## src/rtl/fetch_ctrl.sv

```systemverilog
// fetch_ctrl: owns the fetch PC, issues in-order imem requests, kills stale responses after redirects
// and buffers {pc,instr} pairs toward decode. Define FENCE_I_FLUSH_EN for fence.i flush/restart sequencing.
module fetch_ctrl #(
    parameter int unsigned     PC_W            = 48,
    parameter logic [PC_W-1:0] RESET_PC        = '0,
    parameter int unsigned     FETCH_Q_DEPTH   = 4,
    parameter int unsigned     MAX_OUTSTANDING = 2
) (
    input  logic            clk,
    input  logic            reset,
    input  logic            redirect_i,
    input  logic [PC_W-1:0] redirect_pc_i,
    output logic [PC_W-1:0] bp_pc_o,
    input  logic            bp_taken_i,
    input  logic [PC_W-1:0] bp_target_i,
    output logic            imem_req_o,
    output logic [PC_W-1:0] imem_addr_o,
    input  logic            imem_gnt_i,
    input  logic            imem_rvalid_i,
    input  logic [31:0]     imem_rdata_i,
    output logic            dec_valid_o,
    output logic [PC_W-1:0] dec_pc_o,
    output logic [31:0]     dec_instr_o,
    input  logic            dec_ready_i
`ifdef FENCE_I_FLUSH_EN
    ,
    input  logic            fence_i_req_i,
    input  logic [PC_W-1:0] fence_i_pc_i,
    output logic            fence_i_done_o
`endif
);
    localparam int QW = $clog2(FETCH_Q_DEPTH);
    localparam int CW = QW + 1;
    localparam int SW = CW + 1;
    localparam int OW = $clog2(MAX_OUTSTANDING + 1);
    localparam int IW = (MAX_OUTSTANDING > 1) ? $clog2(MAX_OUTSTANDING) : 1;

`ifdef FENCE_I_FLUSH_EN
    typedef enum logic [1:0] {IDLE, RUN, FENCE_WAIT, FENCE_RESTART} state_t;
`else
    typedef enum logic {IDLE, RUN} state_t;
`endif

    state_t          r_state;
    logic [PC_W-1:0] r_fetch_pc;
    logic [OW-1:0]   r_out;
    logic [OW-1:0]   r_kill;
    logic [PC_W-1:0] r_if_pc [MAX_OUTSTANDING];
    logic [IW-1:0]   r_if_wp;
    logic [IW-1:0]   r_if_rp;
    logic [PC_W-1:0] r_q_pc [FETCH_Q_DEPTH];
    logic [31:0]     r_q_instr [FETCH_Q_DEPTH];
    logic [QW-1:0]   r_q_wp;
    logic [QW-1:0]   r_q_rp;
    logic [CW-1:0]   r_q_cnt;
    logic            w_fence;
    logic            w_flush;
    logic            w_issue;
    logic            w_push;
    logic            w_pop;

`ifdef FENCE_I_FLUSH_EN
    logic [PC_W-1:0] r_fence_pc;
    logic            r_fence_done;
    assign w_fence        = r_state == RUN && fence_i_req_i;
    assign fence_i_done_o = r_fence_done;
`else
    assign w_fence = 1'b0;
`endif

    // Credit rule: every granted request already owns a FIFO slot, so responses can never overflow.
    always_comb begin
        dec_valid_o = r_q_cnt != '0;
        dec_pc_o    = r_q_pc[r_q_rp];
        dec_instr_o = r_q_instr[r_q_rp];
        bp_pc_o     = r_fetch_pc;
        imem_addr_o = r_fetch_pc;
        w_flush     = redirect_i || w_fence;
        imem_req_o  = r_state == RUN && !w_flush && r_out < OW'(MAX_OUTSTANDING)
                      && {1'b0, r_q_cnt} + SW'(r_out) < SW'(FETCH_Q_DEPTH);
        w_issue     = imem_req_o && imem_gnt_i;
        w_push      = imem_rvalid_i && r_kill == '0 && !w_flush;
        w_pop       = dec_valid_o && dec_ready_i && !w_flush;
    end

    always_ff @(posedge clk) begin
        if (reset) begin
            r_state    <= IDLE;
            r_fetch_pc <= RESET_PC;
            r_out      <= '0;
            r_kill     <= '0;
            r_if_wp    <= '0;
            r_if_rp    <= '0;
            r_q_wp     <= '0;
            r_q_rp     <= '0;
            r_q_cnt    <= '0;
`ifdef FENCE_I_FLUSH_EN
            r_fence_pc   <= '0;
            r_fence_done <= 1'b0;
`endif
        end else begin
            r_out  <= r_out + OW'(w_issue) - OW'(imem_rvalid_i);
            // On a flush everything still in flight is stale, including what arrives later.
            r_kill <= w_flush ? r_out - OW'(imem_rvalid_i)
                    : (imem_rvalid_i && r_kill != '0) ? r_kill - OW'(1) : r_kill;
            if (w_issue) begin
                r_if_pc[r_if_wp] <= r_fetch_pc;
                r_if_wp          <= r_if_wp == IW'(MAX_OUTSTANDING - 1) ? '0 : r_if_wp + IW'(1);
            end
            if (imem_rvalid_i)
                r_if_rp <= r_if_rp == IW'(MAX_OUTSTANDING - 1) ? '0 : r_if_rp + IW'(1);
            if (w_push) begin
                r_q_pc[r_q_wp]    <= r_if_pc[r_if_rp];
                r_q_instr[r_q_wp] <= imem_rdata_i;
            end
            r_q_wp     <= w_flush ? '0 : r_q_wp + QW'(w_push);
            r_q_rp     <= w_flush ? '0 : r_q_rp + QW'(w_pop);
            r_q_cnt    <= w_flush ? '0 : r_q_cnt + CW'(w_push) - CW'(w_pop);
            r_fetch_pc <= redirect_i ? redirect_pc_i
                        : w_issue ? (bp_taken_i ? bp_target_i : r_fetch_pc + PC_W'(4)) : r_fetch_pc;
`ifdef FENCE_I_FLUSH_EN
            r_fence_done <= r_state == FENCE_RESTART && !redirect_i;
            case (r_state)
                IDLE: r_state <= RUN;
                RUN: begin
                    if (w_fence && !redirect_i) begin
                        r_state    <= FENCE_WAIT;
                        r_fence_pc <= fence_i_pc_i;
                    end
                end
                FENCE_WAIT: r_state <= redirect_i ? RUN : r_out == '0 ? FENCE_RESTART : FENCE_WAIT;
                default: begin
                    r_state <= RUN;
                    if (!redirect_i)
                        r_fetch_pc <= r_fence_pc;
                end
            endcase
`else
            r_state <= RUN;
`endif
        end
    end

    always_ff @(posedge clk)
        if (!reset)
            assert (!(w_push && r_q_cnt == CW'(FETCH_Q_DEPTH)));

endmodule
```

## config.mk

```make
export PLATFORM = asap7
export DESIGN_NAME = fetch_ctrl
export DESIGN_NICKNAME = d
export VERILOG_FILES = /design/src/rtl/fetch_ctrl.sv
export SDC_FILE = /design/constraint.sdc
export NUM_CORES = 1
export LEC_CHECK = 0
export ABC_AREA = 1
export BUFFER_PORTS_ARGS = -buffer_cell BUFx2_ASAP7_75t_R
export CAP_MARGIN = 20
export CORE_MARGIN = 1.2
export CORE_UTILIZATION = 35
export CORNER = BC
export DETAILED_ROUTE_END_ITERATION = 10
export PLACE_DENSITY = 0.61
export SETUP_SLACK_MARGIN = 50.0
export SLEW_MARGIN = 10
export SYNTH_ARGS = -nofsm -noshare
export SYNTH_HDL_FRONTEND = slang
export SYNTH_SLANG_ARGS = --single-unit
```

## constraint.sdc

```tcl
# times in ps, capacitances in fF
create_clock -name clk -period 226 [get_ports clk]
set_input_delay 45.2 -clock clk [delete_from_list [all_inputs] [get_ports clk]]
set_output_delay 45.2 -clock clk [all_outputs]
set_load 3 [all_outputs]
```

## asap7_excerpts/config.mk

```make
# From asap7/config.mk (excerpt)
# The design's config.mk overrides what is set with ?=.
export DONT_USE_CELLS          = *x1p*_ASAP7* *xp*_ASAP7*
export DONT_USE_CELLS          += SDF* ICG*
export MIN_ROUTING_LAYER       ?= M2
export MIN_CLK_ROUTING_LAYER   ?= M4
export MAX_ROUTING_LAYER       ?= M7
```

## asap7_excerpts/tech.lef

```lef
# From asap7/lef/asap7_tech_1x_201209.lef (excerpt)
LAYER M1
  TYPE ROUTING ;
  DIRECTION VERTICAL ;
  PITCH 0.036 ;
  WIDTH 0.018 ;
END M1
LAYER M2
  TYPE ROUTING ;
  DIRECTION HORIZONTAL ;
  WIDTH 0.018 ;
  PITCH 0.045 0.036 ;
END M2
LAYER M3
  TYPE ROUTING ;
  DIRECTION VERTICAL ;
  PITCH 0.036 ;
  WIDTH 0.018 ;
END M3
LAYER M4
  TYPE ROUTING ;
  DIRECTION HORIZONTAL ;
  PITCH 0.048 ;
  WIDTH 0.024 ;
END M4
LAYER M5
  TYPE ROUTING ;
  DIRECTION VERTICAL ;
  PITCH 0.048 ;
  WIDTH 0.024 ;
END M5
LAYER M6
  TYPE ROUTING ;
  DIRECTION HORIZONTAL ;
  PITCH 0.064 ;
  WIDTH 0.032 ;
END M6
LAYER M7
  TYPE ROUTING ;
  DIRECTION VERTICAL ;
  PITCH 0.064 ;
  WIDTH 0.032 ;
  TYPE ROUTING ;
  DIRECTION VERTICAL ;
END M7
# From asap7/lef/asap7sc7p5t_28_R_1x_220121a.lef (excerpt)
SITE asap7sc7p5t
  CLASS CORE ;
  SIZE 0.054 BY 0.270 ;
END asap7sc7p5t
```

## asap7_excerpts/setRC.tcl

```tcl
# From asap7/setRC.tcl (excerpt)
# Resistance in kohm and capacitance in fF, per um of wire. Final timing uses extracted values instead.
set_layer_rc -layer M2 -resistance 4.62311E-02 -capacitance 1.84542E-01
set_layer_rc -layer M3 -resistance 3.63251E-02 -capacitance 1.53955E-01
set_layer_rc -layer M4 -resistance 2.03083E-02 -capacitance 1.89434E-01
set_layer_rc -layer M5 -resistance 1.93005E-02 -capacitance 1.71593E-01
set_layer_rc -layer M6 -resistance 1.18619E-02 -capacitance 1.76146E-01
set_layer_rc -layer M7 -resistance 1.25311E-02 -capacitance 1.47030E-01
set_wire_rc -signal -resistance 3.23151E-02 -capacitance 1.73323E-01
set_wire_rc -clock -resistance 5.13971E-02 -capacitance 1.44549E-01
```

## asap7_excerpts/cells.lib

```liberty
/* Excerpt of the cell library that the flow read, with its values unchanged. Cells: for some kinds
   of gate, the type with the most total area after synthesis of the first run. Some cells of the
   worst setup path after synthesis of the first run are included. Some of that path's arcs have
   their delay table, with only the index points near the path's slews and loads. Of an arc's
   conditions, only those that set its delay on the path are kept. All files have the units and
   conditions of the first. Everything else is left out. */
/* asap7/lib/NLDM/asap7sc7p5t_AO_RVT_FF_nldm_211120.lib.gz */
library (asap7sc7p5t_AO_RVT_FF_nldm_211120) {
  delay_model : table_lookup;
  capacitive_load_unit (1,ff);
  leakage_power_unit : "1pW";
  time_unit : "1ps";
  voltage_unit : "1V";
  input_threshold_pct_fall : 50;
  input_threshold_pct_rise : 50;
  nom_temperature : 0;
  nom_voltage : 0.77;
  output_threshold_pct_fall : 50;
  output_threshold_pct_rise : 50;
  slew_lower_threshold_pct_fall : 10;
  slew_lower_threshold_pct_rise : 10;
  slew_upper_threshold_pct_fall : 90;
  slew_upper_threshold_pct_rise : 90;
  operating_conditions (PVT_0P77V_0C) {
    process : 1;
    temperature : 0;
    voltage : 0.77;
  }
  cell (AO21x1_ASAP7_75t_R) {
    area : 0.08748;
    leakage_power () {
      value : 82.0151;
    }
    pin (Y) {
      direction : output;
      function : "(A1 * A2) + (B)";
      max_capacitance : 46.08;
    }
    pin (A1) {
      direction : input;
      capacitance : 0.620008;
      rise_capacitance : 0.620008;
      fall_capacitance : 0.611597;
    }
    pin (A2) {
      direction : input;
      capacitance : 0.634173;
      rise_capacitance : 0.634173;
      fall_capacitance : 0.634001;
    }
    pin (B) {
      direction : input;
      capacitance : 0.634463;
      rise_capacitance : 0.626818;
      fall_capacitance : 0.634463;
    }
  }
}
/* asap7/lib/NLDM/asap7sc7p5t_INVBUF_RVT_FF_nldm_220122.lib.gz */
library (asap7sc7p5t_INVBUF_RVT_FF_nldm_211120) {
  lu_table_template (delay_template_7x7_x1) {
    variable_1 : input_net_transition;
    variable_2 : total_output_net_capacitance;
  }
  cell (INVx1_ASAP7_75t_R) {
    area : 0.04374;
    pin (Y) {
      direction : output;
      function : "!A";
      max_capacitance : 46.08;
      timing () {
        related_pin : "A";
        timing_sense : negative_unate;
        timing_type : combinational;
        cell_rise (delay_template_7x7_x1) {
          index_1 ("10, 20");
          index_2 ("1.44, 2.88");
          values ( \
            "8.77241, 12.5882", \
            "11.5546, 16.0743" \
          );
        }
      }
    }
    pin (A) {
      direction : input;
      capacitance : 0.683716;
      rise_capacitance : 0.683678;
      fall_capacitance : 0.683716;
    }
  }
}
/* asap7/lib/NLDM/asap7sc7p5t_SIMPLE_RVT_FF_nldm_211120.lib.gz */
library (asap7sc7p5t_SIMPLE_RVT_FF_nldm_250407) {
  lu_table_template (delay_template_7x7) {
    variable_1 : input_net_transition;
    variable_2 : total_output_net_capacitance;
  }
  cell (FAx1_ASAP7_75t_R) {
    area : 0.20412;
    pin (CON) {
      direction : output;
      function : "(!A * !B) + (!A * !CI) + (!B * !CI)";
      max_capacitance : 46.08;
      timing () {
        related_pin : "CI";
        timing_sense : negative_unate;
        timing_type : combinational;
        when : "(A * !B)";
        cell_fall (delay_template_7x7) {
          index_1 ("10, 20");
          index_2 ("1.44, 2.88");
          values ( \
            "15.5025, 21.48", \
            "18.5059, 24.4997" \
          );
        }
      }
    }
    pin (SN) {
      direction : output;
      function : "(A * B * !CI) + (A * !B * CI) + (!A * B * CI) + (!A * !B * !CI)";
      max_capacitance : 46.08;
    }
    pin (A) {
      direction : input;
      capacitance : 2.04328;
      rise_capacitance : 2.04328;
      fall_capacitance : 2.0414;
    }
    pin (B) {
      direction : input;
      capacitance : 2.24198;
      rise_capacitance : 2.23871;
      fall_capacitance : 2.24198;
    }
    pin (CI) {
      direction : input;
      capacitance : 1.65129;
      rise_capacitance : 1.64904;
      fall_capacitance : 1.65129;
    }
  }
  cell (NAND2x1_ASAP7_75t_R) {
    area : 0.08748;
    pin (Y) {
      direction : output;
      function : "(!A) + (!B)";
      max_capacitance : 46.08;
      timing () {
        related_pin : "B";
        timing_sense : negative_unate;
        timing_type : combinational;
        cell_fall (delay_template_7x7) {
          index_1 ("10, 20, 40");
          index_2 ("1.44, 2.88, 5.76");
          values ( \
            "8.04685, 11.0664, 16.9149", \
            "9.95867, 13.8238, 19.9753", \
            "12.2779, 17.3905, 25.3686" \
          );
        }
      }
    }
    pin (A) {
      direction : input;
      capacitance : 1.07898;
      rise_capacitance : 1.07898;
      fall_capacitance : 1.04531;
    }
    pin (B) {
      direction : input;
      capacitance : 1.08055;
      rise_capacitance : 1.07894;
      fall_capacitance : 1.08055;
    }
  }
  cell (NOR2x1_ASAP7_75t_R) {
    area : 0.08748;
    cell_leakage_power : 45.8729;
    leakage_power () {
      value : 45.8729;
    }
    pin (Y) {
      direction : output;
      function : "(!A * !B)";
      max_capacitance : 46.08;
      timing () {
        related_pin : "B";
        timing_sense : negative_unate;
        timing_type : combinational;
        cell_rise (delay_template_7x7) {
          index_1 ("10, 20");
          index_2 ("1.44, 2.88, 5.76");
          values ( \
            "9.4301, 13.2457, 20.7021", \
            "11.9025, 16.3684, 23.8618" \
          );
        }
      }
    }
    pin (A) {
      direction : input;
      capacitance : 1.08944;
      rise_capacitance : 1.05275;
      fall_capacitance : 1.08944;
    }
    pin (B) {
      direction : input;
      capacitance : 1.10419;
      rise_capacitance : 1.10419;
      fall_capacitance : 1.10223;
    }
  }
}
/* asap7/lib/NLDM/asap7sc7p5t_SEQ_RVT_FF_nldm_220123.lib */
library (asap7sc7p5t_SEQ_RVT_FF_nldm_220123) {
  cell (DFFHQNx1_ASAP7_75t_R) {
    area : 0.2916;
    leakage_power () {
      value : 150.698;
    }
    pin (QN) {
      direction : output;
      function : "IQN";
      max_capacitance : 46.08;
    }
    pin (CLK) {
      direction : input;
      capacitance : 0.52201;
      rise_capacitance : 0.517449;
      fall_capacitance : 0.52201;
    }
    pin (D) {
      direction : input;
      capacitance : 0.62135;
      rise_capacitance : 0.62135;
      fall_capacitance : 0.619256;
    }
    ff (IQN,IQNN) {
      clocked_on : "CLK";
      next_state : "!D";
    }
  }
}
```

After elaboration in Yosys (flattened, before gate mapping). Memories as Yosys holds them, arrays and structs flattened. A register that Yosys moved wholly into a read port is not among the register bits. Index checks and enable logic that the tools add are counted.

$add $sub $neg: 12. Multiply operators: 0. Div/mod/pow operators: 0. $lt $le $gt $ge: 2. Equality and inequality tests: 0. Shift-type cells: 0. Muxes and demuxes: 18. Bitwise gates (word level): 0. Reductions and logical operators: 16.

Operators by type and width (number): $mux 48 (3); $add 48x3->48 const B (1); $mux 1 (11); $logic_and 1x1->1 (9); $mux 2 (4); $add 2x1->2 (3); $reduce_bool 2->1 (3); $add 3x2->4 (1); $lt 4x3->1 const B (1); $sub 2x1->2 (2); $add 3x1->3 (1); $reduce_bool 3->1 (1); $sub 3x1->3 (1); $add 1x1->1 const B (2); $logic_not 2->1 (1); $lt 2x2->1 const B (1); $reduce_or 2->1 (1); $sub 2x1->2 const B (1); $logic_not 1->1 (1).

Flip-flop bits (word level): 62. Latch bits: 0. Bits in writable memories: 416. Memory bits (read-only): 0. Bits of input ports: 135. Output and inout port bits: 178. Logic and storage cells: 60. Memories kept: 3.

Memory list: r_q_pc (depth 4, width 48, read ports 1, clocked after Yosys merged registers in 1, wr ports 1, RTL line 51) `logic [PC_W-1:0] r_q_pc [FETCH_Q_DEPTH];`; r_q_instr (depth 4, width 32, read ports 1, clocked after Yosys merged registers in 1, wr ports 1, RTL line 52) `logic [31:0] r_q_instr [FETCH_Q_DEPTH];`; r_if_pc (depth 2, width 48, read ports 1, clocked after Yosys merged registers in 1, wr ports 1, RTL line 48) `logic [PC_W-1:0] r_if_pc [MAX_OUTSTANDING];`.

Longest topological paths before layout. Gate-level depths: netlist of the first run.

Depth in word-level cells: 8. Mapped depth: 11. Mapped depth without buffers: 11.

Worst setup path after synthesis of the first run. No wires, ideal clock.

Path type: reg2reg. Start: register r_q_cnt[1]. End: register r_q_cnt[2]. Setup time: 15.1 ps. Arrival time: 217.6 ps. Required time: 210.9 ps. Slack: -6.7 ps. Cell stages (with the launch flop): 12. Path buffers: 0. Clock period less this slack: 232.7 ps. Cell sequence: DFFHQNx1 > AND2x2 > NAND2x1 > NAND2x1 > NOR2x1 > NAND2x1 > AO21x1 > INVx1 > FAx1 > NAND2x1 > AND2x2 > OA21x2.

Longest elaborated chain between the ends: 4. Elaborated cells between the ends (all ways): 5. Classes of those cells: 2 x add/sub; 3 x reduce/logical.

Ends and longest elaborated chain: start: declaration (RTL line 55) `logic [CW-1:0] r_q_cnt;`; start signal: assignment (RTL line 118) `r_q_cnt <= w_flush ? '0 : r_q_cnt + CW'(w_push) - CW'(w_pop);`; $reduce_bool 3->1 (RTL line 73) `dec_valid_o = r_q_cnt != '0;`; net dec_valid_o (RTL line 21) `output logic dec_valid_o,`; $logic_and 1x1->1 (2 in series) (RTL line 83) `w_pop = dec_valid_o && dec_ready_i && !w_flush;`; $sub 3x1->3 (RTL line 118).

The timed path passes the listed nets, and every way through them passes these cells. A chain may end at the register's enable or synchronous reset.

The excerpt's cells in the synthesized netlist of the first run.
Cells by type: DFFHQNx1 (number 479, area 139.676 µm²); AO21x1 (number 761, area 66.572 µm²); NOR2x1 (number 556, area 48.639 µm²); NAND2x1 (number 237, area 20.733 µm²); INVx1 (number 201, area 8.792 µm²); FAx1 (number 1, area 0.204 µm²); other types (28) (number 590, area 57.212 µm²); total (number 2825, area 341.828 µm²).

Cell delays on the worst setup path before layout of the first run. No wires, ideal clock.

Path type: reg2reg. Launch clock arrival: 0.0 ps.

Arcs: DFFHQNx1 (pins CLK->QN, edges rise->fall, slew at the input 0.0 ps, fanout 4, load 4.35 fF, arc delay 44.5 ps); AND2x2 (pins B->Y, edges fall->fall, slew at the input 31.6 ps, fanout 1, load 1.08 fF, arc delay 21.0 ps); NAND2x1 (pins B->Y, edges fall->rise, slew at the input 7.1 ps, fanout 2, load 4.08 fF, arc delay 16.2 ps); NAND2x1 (pins B->Y, edges rise->fall, slew at the input 32.7 ps, fanout 2, load 2.15 fF, arc delay 13.7 ps); NOR2x1 (pins B->Y, edges fall->rise, slew at the input 18.1 ps, fanout 3, load 2.29 fF, arc delay 14.0 ps); NAND2x1 (pins B->Y, edges rise->fall, slew at the input 19.0 ps, fanout 3, load 4.27 fF, arc delay 16.5 ps); AO21x1 (pins A1->Y, edges fall->fall, slew at the input 23.8 ps, fanout 2, load 1.34 fF, arc delay 21.3 ps); INVx1 (pins A->Y, edges fall->rise, slew at the input 10.5 ps, fanout 1, load 1.65 fF, arc delay 9.5 ps); FAx1 (pins CI->CON, edges rise->fall, slew at the input 12.6 ps, fanout 2, load 1.66 fF, arc delay 17.2 ps); NAND2x1 (pins A->Y, edges fall->rise, slew at the input 29.5 ps, fanout 1, load 0.57 fF, arc delay 13.7 ps); AND2x2 (pins A->Y, edges rise->rise, slew at the input 13.9 ps, fanout 1, load 0.64 fF, arc delay 14.9 ps); OA21x2 (pins B->Y, edges rise->rise, slew at the input 6.7 ps, fanout 1, load 0.62 fF, arc delay 15.1 ps).

Arrival time: 217.6 ps. Required time: 210.9 ps. Slack: -6.7 ps.

==> results of run 1 <==
-- worst register-to-register path: cells and delay by family, from the launching register on --
| family | cells | stage delay [ps] |
|---|---|---|
| DFF | 1 | 39 |
| AOI/OAI and AO/OA | 1 | 16 |
| and+or+nand+nor | 5 | 84 |
| buffers and inverters | 6 | 84 |
-- power by group --
| part | total (mW) | switching (mW) | internal [mW] |
|---|---|---|---|
| Clock | 2.51 | 1.22 | 1.29 |
| Combinational | 2.62 | 1.23 | 1.40 |
| Sequential | 4.29 | 0.328 | 3.96 |
| Total | 9.43 | 2.78 | 6.65 |
-- flip-flops by register name, summed over array words and instances, names as in the netlist, named ones only --
| name | flops |
|---|---|
| r_kill | 2 |
| r_q_wp | 2 |
| r_if_wp | 1 |
| r_if_pc | 96 |
| r_if_rp | 1 |
| r_state | 1 |
| bp_pc_o | 48 |
| r_q_instr | 128 |
| r_out | 2 |
| r_q_rp | 2 |
| r_q_cnt | 3 |
| r_q_pc | 192 |
-- metal layers --
metal | global-route usage | part of all wire | up-vias | routed length [um]
M4 | 0.0208 | 0.083 | 189 | 755
M7 | 0 | 0 | - | 0
M1 | - | - | 10200 | -
M6 | 0 | 0 | 0 | 0
M3 | 0.180 | 0.47 | 1234 | 4290
M2 | 0.222 | 0.42 | 14100 | 3850
M5 | 0.0141 | 0.022 | 0 | 196
-- how the worst min path moves through the flow --
stage | from | to | slack, ps | cells past startpoint
after floorplan | r_out[1] | r_out[1] | 37 | 1
after global placement | r_out[1] | r_out[1] | 38 | 1
after detailed placement | r_out[1] | r_out[1] | 39 | 1
after CTS | imem_rdata_i[9] | r_q_instr[3][9] | 0.2 | 4
after global routing | bp_target_i[6] | bp_pc_o[6] | 0.8 | 5
final | bp_target_i[17] | bp_pc_o[17] | 7 | 5
-- cell usage after synthesis (2+ instances only) --
master	number	area, sq um
AO22x1	31	4.07
DFFHQNx1	479	140
AOI21x1	46	5.37
NAND2x1	237	20.7
NOR3x1	8	1.28
AND3x1	18	1.57
AOI22x1	12	1.75
XOR2x2	3	0.481
BUFx2	229	16.7
BUFx3	21	1.84
NOR2x1	556	48.6
INVx3	2	0.146
AO221x1	3	0.437
NAND2x2	2	0.292
AND2x2	42	3.67
BUFx6f	5	0.729
INVx2	4	0.233
AND4x1	2	0.204
OAI21x1	69	8.05
INVx1	201	8.79
OA21x2	70	7.14
AO21x1	761	66.6
OR4x1	6	0.612
NAND3x1	8	1.28
-- cell families (layout without fill, tap and decap cells) --
| logic type | after synthesis | after routing | synth area share |
|---|---|---|---|
| xor gates and xnor gates | 4 | 4 | 0.00188 |
| and+or+nand+nor | 885 | 886 | 0.232 |
| DFF | 479 | 479 | 0.409 |
| buffers and inverters | 462 | 1024 | 0.0832 |
| AOI/OAI and AO/OA | 994 | 994 | 0.274 |
| adders and majority gates | 1 | 1 | 0.000597 |
-- cell type report --
type	count	share of cell area
well taps	288	0.0192
clock inverters	12	0.00283
flip-flops and latches	479	0.320
repair buffers	764	0.189
multi-input cells	1885	0.420
clock buffers	36	0.0228
repair inverters	5	0.00133
inverters	207	0.0254
-- metrics by stage --
| step | power (mW) | instances | cell area [sq um] | setup slack (ps) |
|---|---|---|---|---|
| floorplan | 6.14 | 2825 | 353 | 3.86 |
| global placement | 6.63 | 3324 | 376 | -13.0 |
| detailed placement | 6.64 | 3324 | 376 | -13.1 |
| CTS | 9.41 | 3637 | 428 | -69.7 |
| global route | 9.67 | 3676 | 438 | -78.6 |
| finish | 9.43 | 3676 | 438 | -70.0 |
-- what timing repair did --
item	4_1_cts	5_1_grt
hold buffers	101	0
gates cloned	23	22
endpoints found under the hold margin	145	0
setup endpoints to repair	633	644
pin swaps	84	55
gates resized for setup	610	129
setup buffers	141	17
==> reports/qor.yml, run 1 <==
drv_cap: 0
fin_nets: 3504
synth_nets: 2961
fillers: 4758
cts_tree: "built"
ys_types: 34
dp_hpwl_um: 5980
numPortBuffers: 312
seqCellArea_sq_um: 140
power.density_mw_per_mm2: 21500
crit_path_end: "dec_pc_o[19]"
slew-limit-headroom: 0.600
cp-end-kind: "output pin"
regToRegSetupSlack_ps: -3
start_util: 0.353
ios: 313
skew_ps: 9.73
gp_congestion: 0.572
drt-pass1-iter-count: 3
setup_viol: 87
critPathLaunch: "r_q_rp[0]"
worstReg2RegStart: "r_q_cnt[1]"
num_vias: 25800
design.die.area_sq_mm: 0.00113
worstPathMaxFanout: 18
yosysWarnings: 1
first_global_vias: 23000
dieWidth_um: 33.7
cts_buffers: 26
ys_ff_latch: 479
cts_sinks: 479
reg2reg_to: "r_if_pc[0][40]"
crit_type: "register to output pin"
grt_overflow: 0
grt.total_usage: 0.0900
hold_slack_ps: 6.56
p_leak_nw: 306
finalCritPeriodShare: 1.31
wl_per_cell_um: 2.47
grt_max_degree: 46
async_reset_ff_frac: 0
critPathTopFamily: "flip-flops"
std_cell_rows: 115
ant_nets: 0
worstPathArrival_ps: 251
crit_required_ps: 181
fin_util: 0.453
yosysSeqAreaShare: 0.409
cp_num_cells: 6
slowest_stage: "DFFHQNx3"
root_buffer: "BUFx8"
clockBufferDepth: 3
fin_crit_ps: 296
final_layout_size_suffix_gt1_frac: 0.352
syn-cell-area_sq_um: 342
syn_inst: 2825
num_antenna_cells: 0
rsz0062_at_grt: "yes"
outcome: "finished, violations left"
finalMaxSlewViolations: 0
crit_buf_inv: 3
clk_latency_ps: 78
h-tree-depth: 1
core_area_sq_um: 967
drcViolationCount: 0
reg2regPathDepth: 12
cp_cell_sequence: "BUFx6f, BUFx12f, AO21x1, AO21x1, NAND2x1, BUFx2"
final_cell_mix: "761 x AO21x1, 447 x DFFHQNx1, 435 x NOR2x1"
finalWorstSetupSlack_ps: -70.0
worst_ir_drop_vdd_mv: 9.97
yosys_most_used_dff: "DFFHQNx1"
layout_commonest_cell: "AO21x1"
drtIter0Drc: 441
syn_area_per_cell_sq_um: 0.121
final_hold_viol_count: 0
avgViaCountPerCell: 7.01
hp-class: "input port to register"
die_height_um: 33.7
crit_top_cell: "AO21x1"
setup_tns_ps: -5111
clkSlewWorstSetupHoldPaths_ps: 18
multiInputGateArea_sq_um: 184
fmax_mhz: 3380
wl_um: 9090
startpoint_type: "register"
worst_slew_pin_slew_ps: 128
grt_pass1_wl_um: 13200
syn_to_final_growth_pct: 28.2
violations: "setup timing"
crit_path_max_incr_delay_ps: 58
Power figures use the tool's default switching activity.
==> inputs of run 2 (changes only) <==
--- a/config.mk
+++ b/config.mk
@@ -8,12 +8,14 @@
 export ABC_AREA = 1
 export BUFFER_PORTS_ARGS = -buffer_cell BUFx2_ASAP7_75t_R
 export CAP_MARGIN = 20
+export CORE_ASPECT_RATIO = 0.8
 export CORE_MARGIN = 1.2
 export CORE_UTILIZATION = 35
 export CORNER = BC
 export DETAILED_ROUTE_END_ITERATION = 10
 export PLACE_DENSITY = 0.61
 export SETUP_SLACK_MARGIN = 50.0
+export SKIP_CTS_REPAIR_TIMING = 1
 export SLEW_MARGIN = 10
 export SYNTH_ARGS = -nofsm -noshare
 export SYNTH_HDL_FRONTEND = slang
==> reports/qor.yml, run 2 (same netlist as run 1, synthesis figures left out) <==
final_hold_viol_count: 0
ios: 313
numPortBuffers: 312
grt.total_usage: 0.0830
regToRegSetupSlack_ps: 12
design.die.area_sq_mm: 0.00113
first_global_vias: 21400
crit_required_ps: 181
violations: "setup timing"
cts_sinks: 479
largest_register: "r_q_pc"
worstReg2RegStart: "bp_pc_o[2]"
place_inst: 3313
grt_max_degree: 46
gp_congestion: 0.567
dieWidth_um: 37.3
fillers: 4764
crit_type: "register to output pin"
dp_hpwl_um: 6100
hold_slack_ps: 2.13
h-tree-depth: 1
hold_depth: 4
finalMaxSlewViolations: 0
critPathTopFamily: "flip-flops"
top_regs: "r_q_pc x192, r_q_instr x128, r_if_pc x96"
worstPathArrival_ps: 253
std_cell_rows: 102
slew-limit-headroom: 0.604
slowest_stage: "DFFHQNx3"
setup_viol: 81
crit_buf_inv: 3
crit_top_cell: "AO21x1"
post-place-ws_ps: -7.38
finalWorstSetupSlack_ps: -72.4
clk_latency_ps: 79
fin_util: 0.449
skew_ps: 10.5
stdcell_area_sq_um: 432
drt-pass1-iter-count: 4
clkSlewWorstSetupHoldPaths_ps: 16
reg2reg_to: "bp_pc_o[45]"
grt_pass1_wl_um: 12100
clockBufferDepth: 3
power.density_mw_per_mm2: 22000
syn_to_final_growth_pct: 26.3
wl_per_cell_um: 2.35
worst_slew_pin_slew_ps: 127
avgViaCountPerCell: 6.96
outcome: "finished, violations left"
crit_path_max_incr_delay_ps: 66
hold_start: "bp_target_i[9]"
cts_buffers: 26
reg2regPathDepth: 10
startpoint_type: "register"
core_area_sq_um: 961
grt_overflow: 0
ant_nets: 0
drtIter0Drc: 460
start_util: 0.356
worst_ir_drop_vdd_mv: 10.1
fin_crit_ps: 298
drv_cap: 0
num_vias: 25600
rsz0062_at_grt: "yes"
cp_cell_sequence: "BUFx4f, BUFx12f, AO21x1, AO21x1, NAND2x1, BUFx2"
placed_cell_area_sq_um: 377
fmax_mhz: 3350
final_layout_size_suffix_gt1_frac: 0.337
cp-end-kind: "output pin"
final_cell_mix: "761 x AO21x1, 492 x NOR2x1, 449 x DFFHQNx1"
wl_um: 8620
p_leak_nw: 296
fin_cells: 3673
drcViolationCount: 0
root_buffer: "BUFx8"
die_height_um: 30.4
finalCritPeriodShare: 1.32
hp-class: "input port to register"
num_antenna_cells: 0
layout_commonest_cell: "AO21x1"
worstHoldEndpoint: "bp_pc_o[9]"
fin_nets: 3534
worstPathMaxFanout: 11
largest_reg_flops: 192
cts_tree: "built"
==> run 2: cell count changes in the layout (fill, tap and decap cells not counted), sizes merged <==
cell,previous run,this run
NAND2,240,239
BUF,800,838
INV,224,214
CKINVDC,0,2
==> run 2: power by group <==
part | total, mW | internal [mW] | switching, mW
sequential | 4.30 | 3.96 | 0.335
clock | 2.61 | 1.40 | 1.21
combinational | 2.58 | 1.40 | 1.18
==> run 2: per-stage QoR <==
stage / TNS (ps) / power (mW)
floorplan: 0 / 6.14
global placement: -156 / 6.63
detailed placement: -278 / 6.64
CTS: -6389 / 9.19
global route: -6216 / 9.75
finish: -5424 / 9.49
==> run 2: worst max path at each step <==
| stage | start | endpoint | slack (ps) | depth (start not counted) |
|---|---|---|---|---|
| 5_1_grt | r_q_rp[0] | dec_pc_o[45] | -82 | 7 |
| 3_3_place_gp | redirect_i | r_q_instr[1][12] | -6 | 10 |
| 2_1_floorplan | r_q_cnt[1] | r_q_cnt[1] | 4 | 10 |
| 4_1_cts | r_q_rp[0] | dec_pc_o[4] | -77 | 6 |
| 3_5_place_dp | redirect_i | r_q_instr[1][14] | -7 | 10 |
| 6_report | r_q_rp[0] | dec_instr_o[22] | -72 | 6 |
==> run 2: cell type report <==
class	count	area, sq um	area share
inverter	207	11.1	0.0257
tap	256	7.46	0.0173
multi-input combinational	1884	180	0.417
timing repair buffer	800	80.6	0.187
clock buffer	38	10.8	0.0251
clock inverter	9	1.39	0.00321
sequential	479	140	0.325
==> run 2: routing by layer <==
| layer | wire, um | track usage | vias to the layer above |
|---|---|---|---|
| M7 | 0 | 0 | - |
| M6 | 3 | 0 | 0 |
| M5 | 234 | 0.0159 | 2 |
| M4 | 730 | 0.0207 | 205 |
| M3 | 3830 | 0.150 | 1238 |
| M2 | 3820 | 0.220 | 13800 |
| M1 | - | - | 10300 |
==> run 2: worst register-to-register path, stage delays in order, from the launching register on <==
cell      delay [ps]
DFFHQNx1          43
NOR2x1            19
NAND2x2           24
BUFx3             22
NOR2x2            10
NAND2x2           19
NOR2x2            19
NAND2x2           14
AND2x2            16
OAI21x1            7
AOI21x1            9
==> inputs of run 3 (changes only) <==
--- a/config.mk
+++ b/config.mk
@@ -8,12 +8,13 @@
 export ABC_AREA = 1
 export BUFFER_PORTS_ARGS = -buffer_cell BUFx2_ASAP7_75t_R
 export CAP_MARGIN = 20
-export CORE_ASPECT_RATIO = 0.8
+export CORE_ASPECT_RATIO = 1.75
 export CORE_MARGIN = 1.2
 export CORE_UTILIZATION = 35
 export CORNER = BC
 export DETAILED_ROUTE_END_ITERATION = 10
 export PLACE_DENSITY = 0.61
+export RECOVER_POWER = 50
 export SETUP_SLACK_MARGIN = 50.0
 export SKIP_CTS_REPAIR_TIMING = 1
 export SLEW_MARGIN = 10
==> reports/qor.yml, run 3 (same netlist as run 1, synthesis figures left out) <==
outcome: "finished, violations left"
violations: "setup timing"
hold_slack_ps: 5.51
finalWorstSetupSlack_ps: -70.3
worstPathArrival_ps: 251
critPathTopFamily: "buffers and inverters"
syn_to_final_growth_pct: 29.1
cp_cell_sequence: "BUFx6f, INVx11, BUFx6f, AO21x1, AO21x1, NAND2x1, BUFx2"
wl_per_cell_um: 2.29
fin_cells: 3780
crit_required_ps: 181
die_height_um: 43.7
wl_m2_um: 3250
fmax_mhz: 3370
numPortBuffers: 312
route.m4.wl_um: 647
std_cell_rows: 152
fillers: 4802
setup_tns_ps: -5297
internal-power_mw: 6.54
setup_viol: 119
gp_congestion: 0.553
multiInputGateArea_sq_um: 181
fin_util: 0.457
cts_sinks: 479
power.total_mw: 9.25
first_global_vias: 22200
cp-end-kind: "output pin"
grt_pass1_wl_um: 12200
avgViaCountPerCell: 6.68
start_util: 0.354
reg2reg_to: "r_if_pc[1][16]"
finalMaxSlewViolations: 0
worstReg2RegStart: "r_out[0]"
critPathLaunch: "r_q_rp[0]"
worst_slew_pin_slew_ps: 121
final_hold_viol_count: 0
hold_depth: 6
clkSlewWorstSetupHoldPaths_ps: 16
route.m3.wl_um: 4560
worstPathMaxFanout: 23
switching_share: 0.292
post-place-ws_ps: -7.38
dp_hpwl_um: 6300
drtIter0Drc: 424
power.density_mw_per_mm2: 20900
p_switching_mw: 2.70
cts_buffers: 24
stdcell_area_sq_um: 441
core_area_sq_um: 966
p_clk_frac: 0.253
num_vias: 25200
wl_um: 8670
worstHoldEndpoint: "bp_pc_o[20]"
drv_cap: 0
cts_tree: "built"
slowest_stage: "DFFHQNx3"
clk_latency_ps: 76
crit_buf_inv: 4
pwr-share-seq: 0.464
crit_type: "register to output pin"
finalCritPeriodShare: 1.31
hold_start: "bp_target_i[20]"
crit_path_max_incr_delay_ps: 55
placed_cell_area_sq_um: 383
ios: 313
h-tree-depth: 1
final_cell_mix: "761 x AO21x1, 480 x NOR2x1, 447 x DFFHQNx1"
worst_ir_drop_vdd_mv: 7.43
dieWidth_um: 26.0
fin_nets: 3594
comb_power_share: 0.283
rsz0062_at_grt: "yes"
ant_nets: 0
seqCellArea_sq_um: 140
grt_overflow: 0
reg2regPathDepth: 9
grt_max_degree: 41
skew_ps: 8.61
startpoint_type: "register"
top_regs: "r_q_pc x192, r_q_instr x128, r_if_pc x96"
drcViolationCount: 0
layout_commonest_cell: "AO21x1"
final_layout_size_suffix_gt1_frac: 0.354
largest_register: "r_q_pc"
grt.total_usage: 0.0834
largest_reg_flops: 192
regToRegSetupSlack_ps: -5
hp-class: "input port to register"
fin_crit_ps: 296
slew-limit-headroom: 0.622
clockBufferDepth: 3
design.die.area_sq_mm: 0.00114
place_inst: 3399
root_buffer: "BUFx8"
num_antenna_cells: 0
drt-pass1-iter-count: 4
p_leak_nw: 305
==> run 3: cell types whose count changed in the layout (fill, tap and decap cells not counted), sizes merged <==
| cell | before | now |
|---|---|---|
| BUF | 838 | 892 |
| INV | 214 | 218 |
| CKINVDC | 2 | 3 |
==> run 3: area by class of cell <==
class / instances / area share
flip-flops and latches: 479 / 0.318
repair inverters: 2 / 0.000529
inverters: 207 / 0.0253
clock buffers: 32 / 0.0202
multi-input cells: 1884 / 0.411
repair buffers: 860 / 0.201
well taps: 304 / 0.0201
clock inverters: 12 / 0.00400
==> run 3: layer usage <==
layer	share of wire	track usage
M2	0.38	0.179
M3	0.53	0.185
M4	0.075	0.0227
M5	0.025	0.0156
M6	0	0
M7	0	0
==> run 3: how the worst max path moves through the flow <==
stage                       to  slack [ps]  cells after the start
4_1_cts            dec_pc_o[6]         -85                      6
5_1_grt            dec_pc_o[6]         -83                      7
2_1_floorplan       r_q_cnt[1]           4                     10
6_report       dec_instr_o[12]         -70                      7
3_3_place_gp     r_q_pc[1][16]          -6                     10
3_5_place_dp     r_q_pc[1][10]          -7                     10
==> run 3: power groups by stage <==
stage	clock network (mW)	logic, mW	registers [mW]
after floorplan	0	1.77	4.37
after global placement	0	2.22	4.41
after detailed placement	0	2.23	4.41
after CTS	2.37	2.24	4.30
after global routing	2.44	2.74	4.31
final	2.33	2.62	4.29
==> run 3: worst min-delay path, delay by kind of cell <==
kind	cells	cell delay, ps
buf+inv	2	15
compound gates	3	26
simple gates	1	9
